--- config.mk ---
export PLATFORM = asap7
export DESIGN_NAME = multi_cycle_adder
export DESIGN_NICKNAME = d
export VERILOG_FILES = /design/src/rtl/multi_cycle_adder.sv
export SDC_FILE = /design/constraint.sdc
export NUM_CORES = 1
export LEC_CHECK = 0
export BUFFER_PORTS_ARGS = -buffer_cell BUFx2_ASAP7_75t_R
export CAP_MARGIN = 25
export CORE_MARGIN = 1
export CORE_UTILIZATION = 62
export CORNER = TC
export DETAILED_ROUTE_END_ITERATION = 7
export GPL_TIMING_DRIVEN = 0
export PLACE_DENSITY = 0.87
export RECOVER_POWER = 100
export REMOVE_ABC_BUFFERS = 1
export SYNTH_ARGS = -nofsm -noshare
export SYNTH_HDL_FRONTEND = slang
export SYNTH_SLANG_ARGS = --single-unit
--- constraint.sdc ---
# times in ps, capacitances in fF
create_clock -name clk -period 860 [get_ports clk]
set_clock_uncertainty 20 [all_clocks]
set_input_delay 86 -clock clk [delete_from_list [all_inputs] [get_ports clk]]
set_output_delay 86 -clock clk [all_outputs]
set_load 2 [all_outputs]
--- src/rtl/multi_cycle_adder.sv ---
// ---------------------------------------------------------------------------
// multi_cycle_adder
//
// Purpose:
//   Ripple adder that processes CHUNK bits per clock.
//   A full WIDTH-bit operation takes N = WIDTH/CHUNK RUN cycles.
//   The operands are captured when the operation starts, so later changes on
//   A, B, Cin (or sub) have no effect on an operation that is running.
//   S, Cout and V change only when an operation completes, so they never
//   show a partial result.
//
// Optional feature (compile-time macro SUBTRACT_EN):
//   Adds a 'sub' input.
//   With sub=1 the result is A + ~B + ~Cin, which equals A - B - Cin.
//   In that mode Cout=1 means no borrow occurred.
//
// Parameters:
//   WIDTH  operand and sum width in bits. It must be a multiple of CHUNK.
//   CHUNK  number of bits added per clock.
//
// Ports:
//   clk    rising-edge clock
//   rst    asynchronous, active-high reset
//   start  requests a new operation. Accepted in IDLE or DONE, ignored in RUN.
//   A, B   operands (WIDTH bits each)
//   Cin    carry-in. It acts as borrow-in when subtracting.
//   sub    subtract select. Present only when SUBTRACT_EN is defined.
//   busy   high while an operation is in progress
//   done   one-cycle completion pulse
//   S      registered sum
//   Cout   registered carry-out
//   V      registered two's-complement overflow flag
// ---------------------------------------------------------------------------

// CHUNK-bit adder slice. The FSM reuses it once per RUN cycle.
module mca_chunk_add #(
    parameter int CHUNK = 4
) (
    input  logic [CHUNK-1:0] a,
    input  logic [CHUNK-1:0] b,
    input  logic             cin,
    output logic [CHUNK-1:0] sum,
    output logic             cout
);
    logic [CHUNK:0] full;

    assign full = {1'b0, a} + {1'b0, b} + {{CHUNK{1'b0}}, cin};
    assign sum  = full[CHUNK-1:0];
    assign cout = full[CHUNK];
endmodule

module multi_cycle_adder #(
    parameter int WIDTH = 16,
    parameter int CHUNK = 4
) (
    input  logic             clk,
    input  logic             rst,
    input  logic             start,
    input  logic [WIDTH-1:0] A,
    input  logic [WIDTH-1:0] B,
    input  logic             Cin,
`ifdef SUBTRACT_EN
    input  logic             sub,
`endif
    output logic             busy,
    output logic             done,
    output logic [WIDTH-1:0] S,
    output logic             Cout,
    output logic             V
);
    localparam int N  = WIDTH / CHUNK;
    localparam int CW = (N > 1) ? $clog2(N) : 1;
    localparam logic [CW-1:0] K_LAST = CW'(N - 1);

    typedef enum logic [1:0] {IDLE, RUN, DONE} state_t;

    state_t           state;
    logic [WIDTH-1:0] a_q;
    logic [WIDTH-1:0] b_q;      // B after optional inversion
    logic [WIDTH-1:0] work_q;   // chunks finished so far
    logic             carry_q;  // carry between chunks
    logic [CW-1:0]    k_q;      // index of the chunk being added

    // Subtraction is folded into the operands at capture time.
    // After that, the datapath is a plain adder.
    logic [WIDTH-1:0] b_eff;
    logic             cin_eff;
`ifdef SUBTRACT_EN
    assign b_eff   = sub ? ~B   : B;
    assign cin_eff = sub ? ~Cin : Cin;
`else
    assign b_eff   = B;
    assign cin_eff = Cin;
`endif

    logic [CHUNK-1:0] a_chunk;
    logic [CHUNK-1:0] b_chunk;
    logic [CHUNK-1:0] sum_chunk;
    logic             cout_chunk;

    assign a_chunk = a_q[int'(k_q)*CHUNK +: CHUNK];
    assign b_chunk = b_q[int'(k_q)*CHUNK +: CHUNK];

    mca_chunk_add #(.CHUNK(CHUNK)) u_chunk_add (
        .a    (a_chunk),
        .b    (b_chunk),
        .cin  (carry_q),
        .sum  (sum_chunk),
        .cout (cout_chunk)
    );

    // Working result including the chunk being produced this cycle.
    // On the last chunk this is the full sum and is loaded straight into S.
    logic [WIDTH-1:0] work_nxt;
    always_comb begin
        work_nxt = work_q;
        work_nxt[int'(k_q)*CHUNK +: CHUNK] = sum_chunk;
    end

    // Carry into the MSB is recovered as s_msb ^ a_msb ^ b_msb.
    // XOR-ing it with the carry out of the MSB gives the overflow flag.
    // This also works when CHUNK == 1.
    logic v_nxt;
    assign v_nxt = sum_chunk[CHUNK-1] ^ a_chunk[CHUNK-1] ^ b_chunk[CHUNK-1] ^ cout_chunk;

    logic last_chunk;
    assign last_chunk = (k_q == K_LAST);

    always_ff @(posedge clk or posedge rst) begin
        if (rst) begin
            state   <= IDLE;
            busy    <= 1'b0;
            done    <= 1'b0;
            S       <= '0;
            Cout    <= 1'b0;
            V       <= 1'b0;
            a_q     <= '0;
            b_q     <= '0;
            work_q  <= '0;
            carry_q <= 1'b0;
            k_q     <= '0;
        end else begin
            case (state)
                // DONE accepts start exactly like IDLE.
                // This allows back-to-back operations.
                IDLE, DONE: begin
                    done <= 1'b0;
                    if (start) begin
                        a_q     <= A;
                        b_q     <= b_eff;
                        carry_q <= cin_eff;
                        work_q  <= '0;
                        k_q     <= '0;
                        busy    <= 1'b1;
                        state   <= RUN;
                    end else begin
                        state   <= IDLE;
                    end
                end
                RUN: begin
                    work_q  <= work_nxt;
                    carry_q <= cout_chunk;
                    if (last_chunk) begin
                        S     <= work_nxt;
                        Cout  <= cout_chunk;
                        V     <= v_nxt;
                        done  <= 1'b1;
                        busy  <= 1'b0;
                        k_q   <= '0;
                        state <= DONE;
                    end else begin
                        k_q   <= k_q + 1'b1;
                    end
                end
                default: begin
                    state <= IDLE;
                    busy  <= 1'b0;
                    done  <= 1'b0;
                end
            endcase
        end
    end
endmodule

==> reports/metrics.yaml, run 1 <==
global_routing:
  grt_pass1_wl_um: 1320
  grt_pass1_vias: 2991
  grt_start_max_net_pins: 34
  track_usage: 0.0851
  grt_overflow: 0
critical_path:
  crit_path_start_kind: "flip-flop"
  critPathKind: "reg -> reg"
  critPathTopFamily: "flip-flops"
  critPathMaxStageDelay_ps: 158
  worstPathRequired_ps: 883
  worstPathArrival_ps: 618
  r2r_slack_ps: 265
  cp_max_fo: 31
  slowest_stage: "DFFASRHQNx1"
  crit_chain: "INVx1 -> OAI21x1 -> AO21x1 -> FAx1 -> INVx1 -> FAx1 -> AND2x2 -> AOI21x1"
  cp_num_buf_inv: 2
  worstSetupEndpointType: "flip-flop"
power_and_ir_drop:
  power.leakage_nw: 36.3
  powerDensity_mw_per_mm2: 9660
  peakVddDrop_mv: 3.21
synthesis:
  ys.flop_type: "DFFASRHQNx1"
  ys_seq_elements: 68
  synth_comb_area_leader: "compound AO/OA/AOI/OAI gates"
  syn_area_um2: 48.4
  yosysSeqAreaShare: 0.533
  yosys_warnings: 1
  synth-xor-area-share: 0.0169
  yosys.area_share.simple: 0.157
  synthDistinctLibCells: 26
  synthCells: 319
  avgSynthCellArea_um2: 0.152
  synthArstFlopShare: 1.00
  synthAdderAreaFrac: 0.0166
  synth_compound_area_frac: 0.212
die:
  die_y_um: 10.8
  dieArea_um2: 117
  row_count: 32
  fp.dieW_um: 10.8
  boundaryPins: 56
  core_um2: 76.0
  initial_core_util: 0.636
clock_tree:
  clk_pin_slew_ps: 33
  cts_root_buf: "BUFx2"
  cts_made_buffers: 9
  cts_sinks: 68
  post-cts-setup-buffers: 0
  cts_tree: "done"
  clk_latency_ps: 63
  h-tree-depth: 3
  holdBufCountCts: 0
  cts-resized-gates: 0
  clk_path_buf_depth: 2
worst_hold_path:
  min_path_type: "in -> async"
run_status:
  status: "finished clean"
sta:
  tightest_slew_ps: 260
  finalSetupViolCount: 0
  rsz0062_at_grt: "no"
  post-route-period-util: 0.692
  hold_viol_final: 0
  slew_viol_final: 0
  worst_slack_ps: 265
  final.setup.tns_ps: 0
  final.min_clock_period_ps: 595
  relSlewSlack: 0.188
  clock.fmax_ghz: 1.68
  whs_ps: 14.1
placed_design:
  dp_slack_ps: 299
  hpwl_um: 594
  port_buffers: 55
  gp_congestion: 0.563
detailed_routing:
  drt-pass1-iter-count: 3
  drtAntennaViolNets: 0
  vias: 3144
  wl_per_cell_um: 1.55
  drtIter0Drc: 78
  route.detailed.drc: 0
  via_per_inst: 6.15
  wl_um: 793
cells_and_area:
  multi_input_area_um2: 19.5
  final_nets: 481
  drive_gt1_frac: 0.389
  seqCellArea_um2: 25.8
  area_delta_synth_final_pct: 19.7
  fill_cells: 385
  n_antenna_cell: 0
run:
  cap_violations: 0
[cell usage in the layout, fill, tap and decap left out, types with 3 or more instances in the layout]
cell type    instances
BUFx10               3
INVx1               44
TIEHIx1             68
AOI21x1              3
OA21x2              53
OA211x2             10
OAI22x1              9
OAI21x1              5
MAJx2                3
DFFASRHQNx1         68
OR2x2               16
AND2x2              10
NOR2x1               6
BUFx2               72
NAND2x1             53
AO21x1              11
[synth_stat cells, types with 5 or more instances]
cell type | instances | area [µm²]
BUFx2 | 12 | 0.875
AO21x1 | 11 | 0.962
NAND2x1 | 53 | 4.64
OR2x2 | 16 | 1.40
DFFASRHQNx1 | 68 | 25.8
OA21x2 | 53 | 5.41
OAI22x1 | 9 | 1.31
INVx1 | 42 | 1.84
AND2x2 | 10 | 0.875
NOR2x1 | 6 | 0.525
OA211x2 | 10 | 1.17
OAI21x1 | 5 | 0.583
[layout make-up]
type                            instances  share of cell area
Timing Repair Buffer                   60              0.0755
Clock buffer                           15              0.0257
Sequential cell                        68               0.445
Multi-Input combinational cell        192               0.337
Inverter                               44              0.0332
Tie cell                               68              0.0514
Tap cell                               64              0.0322
[per-stage QoR]
| step | total power [mW] | util | cells | cell area (µm²) |
|---|---|---|---|---|
| after floorplan | 0.452 | - | 372 | 50.2 |
| after global placement | 0.497 | 0.737 | 491 | 56.1 |
| after detailed placement | 0.506 | 0.753 | 496 | 57.3 |
| after CTS | 0.563 | 0.773 | 511 | 58.8 |
| after global routing | 0.578 | 0.761 | 511 | 57.9 |
| final | 0.559 | 0.761 | 511 | 57.9 |
[worst paths after layout]
kind                              from  endpoint  cells after the start
worst max-delay path            k_q[1]     S[13]                      8
min in group clk                  A[8]    a_q[8]                      2
max in group asynchronous          rst   b_q[10]                      3
worst min register to register   S[13]     S[13]                      1
worst max register to register  k_q[1]     S[13]                      8
worst min-delay path               rst     S[14]                      2
[flip-flops by register name (all words and copies together) (netlist names)]
register	count
Cout	1
S	16
V	1
a_q	16
b_q	16
busy	1
carry_q	1
done	1
k_q	2
state	1
work_q	12
[power by group]
| part | total [mW] | leakage, nW | internal [mW] | switching [mW] |
|---|---|---|---|---|
| clock | 0.0582 | 1.74 | 0.0283 | 0.0299 |
| combinational | 0.308 | 22.3 | 0.150 | 0.158 |
| sequential | 0.193 | 12.2 | 0.158 | 0.0347 |
[cells by family (layout without fill, tap and decap cells)]
| group | count (synthesis) | in the layout |
|---|---|---|
| fa+ha+maj | 5 | 5 |
| simple gates | 87 | 87 |
| flops | 68 | 68 |
| compound gates | 95 | 95 |
| other cells | 1 | 68 |
| xor+xnor | 5 | 5 |
| buf+inv | 58 | 119 |
[per-layer routing]
metal	share of wire	vias up	global-route usage	routed length (µm)
M1	-	1198	-	-
M2	0.33	1718	0.179	258
M3	0.52	191	0.175	412
M4	0.11	37	0.0324	87
M5	0.044	0	0.0319	35
M6	0	0	0	0
M7	0	-	0	0
Power figures use the tool's default switching activity.
==> run 2, diff against run 1 <==
--- a/config.mk
+++ b/config.mk
@@ -8,11 +8,11 @@
 export BUFFER_PORTS_ARGS = -buffer_cell BUFx2_ASAP7_75t_R
 export CAP_MARGIN = 25
 export CORE_MARGIN = 1
-export CORE_UTILIZATION = 62
+export CORE_UTILIZATION = 57
 export CORNER = TC
 export DETAILED_ROUTE_END_ITERATION = 7
 export GPL_TIMING_DRIVEN = 0
-export PLACE_DENSITY = 0.87
+export PLACE_DENSITY = 0.81
 export RECOVER_POWER = 100
 export REMOVE_ABC_BUFFERS = 1
 export SYNTH_ARGS = -nofsm -noshare
==> constraint.sdc (replaced) <==
# times in ps, capacitances in fF
create_clock -name clk -period 549 [get_ports clk]
set_clock_uncertainty 20 [all_clocks]
set_input_delay 54.9 -clock clk [delete_from_list [all_inputs] [get_ports clk]]
set_output_delay 54.9 -clock clk [all_outputs]
set_load 2 [all_outputs]
==> run 2 against run 1 <==
Net effect:
- clock power is 74% higher
- highest routed layer unchanged
- global-route usage is essentially flat
- sequential power increased by 54%
- final cell count is 11% higher
- sequential share of layout area fell by 3.0 points
- cell area is 7.3% higher
- non-clock buffer count increased by 54
- die area is 7.1% higher
- combinational power is 58% higher
==> reports/metrics.yaml, run 2 (same netlist as run 1, synthesis figures left out) <==
sta:
  finalSetupViolCount: 0  # unchanged
  slew_viol_final: 0  # unchanged
  final.min_clock_period_ps: 519  # -76.0 ps
  hold_viol_final: 0  # unchanged
  relSlewSlack: 0.229  # +0.0407
  tightest_slew_ps: 247  # -13.0 ps
  rsz0062_at_grt: "no"
  post-route-period-util: 0.946  # +0.254
  final.setup.tns_ps: 0  # unchanged
  worst_slack_ps: 29.8  # -235 ps
  clock.fmax_ghz: 1.93  # +15%
global_routing:
  track_usage: 0.0851  # about the same
  grt_start_max_net_pins: 32  # -5.9%
  grt_pass1_vias: 3198  # +6.9%
  grt_pass1_wl_um: 1370  # +3.8%
  grt_overflow: 0  # unchanged
cells_and_area:
  fin_area_um2: 62.1  # +7.3%
  top_regs: "S x16, a_q x16, b_q x16"
  layout_common_cells: "BUFx2 (123), DFFASRHQNx1 (68), TIEHIx1 (68)"
  mostFrequentLayoutCell: "BUFx2"
  final_nets: 535  # +11%
  n_antenna_cell: 0  # unchanged
  area_delta_synth_final_pct: 28.5
  fill_cells: 425  # +10%
  seqCellArea_um2: 25.8  # unchanged
  multi_input_area_um2: 19.5  # unchanged
  drive_gt1_frac: 0.458  # +0.0689
die:
  fp.dieW_um: 11.2  # +3.5%
  dieArea_um2: 126  # +7.1%
  die_y_um: 11.2  # +3.5%
  initial_core_util: 0.591  # -0.0447
  core_um2: 81.8  # +7.6%
  row_count: 33  # +3.1%
  boundaryPins: 56  # unchanged
placed_design:
  placed_cell_area_um2: 57.2  # -0.15%
  port_buffers: 55  # unchanged
  dp_slack_ps: 1.22  # -297 ps
  hpwl_um: 595  # +0.15%
  gp_congestion: 0.526  # -6.6%
critical_path:
  worstPathArrival_ps: 544  # -74 ps
  worstPathRequired_ps: 574  # -309 ps
  cp_max_fo: 15  # -52%
  critPathKind: "reg -> reg"
  crit_path_start_kind: "flip-flop"
  worstSetupEndpointType: "flip-flop"
clock_tree:
  cts_sinks: 68  # unchanged
  cts_made_buffers: 9  # unchanged
  clk_path_buf_depth: 2  # unchanged
  clk_pin_slew_ps: 34  # about the same
  clk_latency_ps: 64  # +2 ps
  cts_tree: "done"
  h-tree-depth: 3  # unchanged
  cts_root_buf: "BUFx2"
power_and_ir_drop:
  total_power_mw: 0.887  # +59%
  peakVddDrop_mv: 4.63  # +44%
  powerDensity_mw_per_mm2: 14300  # +48%
  power.leakage_nw: 40.3  # +11%
run_status:
  status: "finished clean"
detailed_routing:
  wl_per_cell_um: 1.52  # -2.2%
  drt-pass1-iter-count: 2  # -1
  wl_um: 862  # +8.7%
  drtAntennaViolNets: 0  # unchanged
  via_per_inst: 5.95  # -3.3%
  drtIter0Drc: 46  # -41%
  m4_length_um: 74  # -15%
  route.detailed.drc: 0  # unchanged
  vias: 3379  # +7.5%
  route.layer.m2.wl_um: 289  # +12%
  wl_m3_um: 456  # +11%
run:
  cap_violations: 0  # unchanged
worst_hold_path:
  min_path_type: "in -> reg"
-- run 2: through the flow --
stage | hold slack (ps) | util | std cells
after floorplan | 36.0 | - | 372
after global placement | 38.2 | 0.686 | 493
after detailed placement | 39.7 | 0.699 | 498
after CTS | 0.573 | 0.742 | 538
after global routing | 0.513 | 0.760 | 568
final | 5.49 | 0.760 | 568
-- run 2: where the power goes --
part           internal, mW  switching, mW  leakage, nW
clock network        0.0498         0.0511         2.05
registers             0.248         0.0508         12.2
logic                 0.239          0.248         26.0
total                 0.537          0.350         40.3
-- run 2: critical path: stages, from the launching register on --
cell	delay [ps]
DFFASRHQNx1	109
INVx1	53
OA211x2	56
AO21x1	28
FAx1	25
INVx1	20
FAx1	119
AND2x2	53
AOI21x1	13
-- run 2: cell type report --
cell class,count,share of cell area
clock buffer,14,0.0251
clock inverter,2,0.00258
inverter,44,0.0312
multi-input combinational,192,0.314
sequential,68,0.415
tap,66,0.0310
tie,68,0.0479
timing repair buffer,114,0.134
-- run 2: path summary, 6_finish.rpt --
check	start	to	slack, ps	depth (start not counted)
worst max-delay path	k_q[0]	S[13]	30	8
worst min-delay path	B[4]	b_q[4]	5	3
worst max register to register	k_q[0]	S[13]	30	8
worst min register to register	S[13]	S[13]	37	1
max in group asynchronous	rst	work_q[7]	336	5
min in group asynchronous	rst	a_q[12]	38	4
-- run 2: metal layers --
| metal | share of wire | GRT usage |
|---|---|---|
| M7 | 0 | 0 |
| M6 | 0 | 0 |
| M5 | 0.048 | 0.0325 |
| M4 | 0.086 | 0.0339 |
| M3 | 0.53 | 0.183 |
| M2 | 0.34 | 0.168 |
-- run 2: timing repair --
item,CTS,global route
setup endpoints to repair,0,1
resized for setup,0,0
hold buffers,24,29
setup buffers,0,1
hold endpoints to repair,40,31
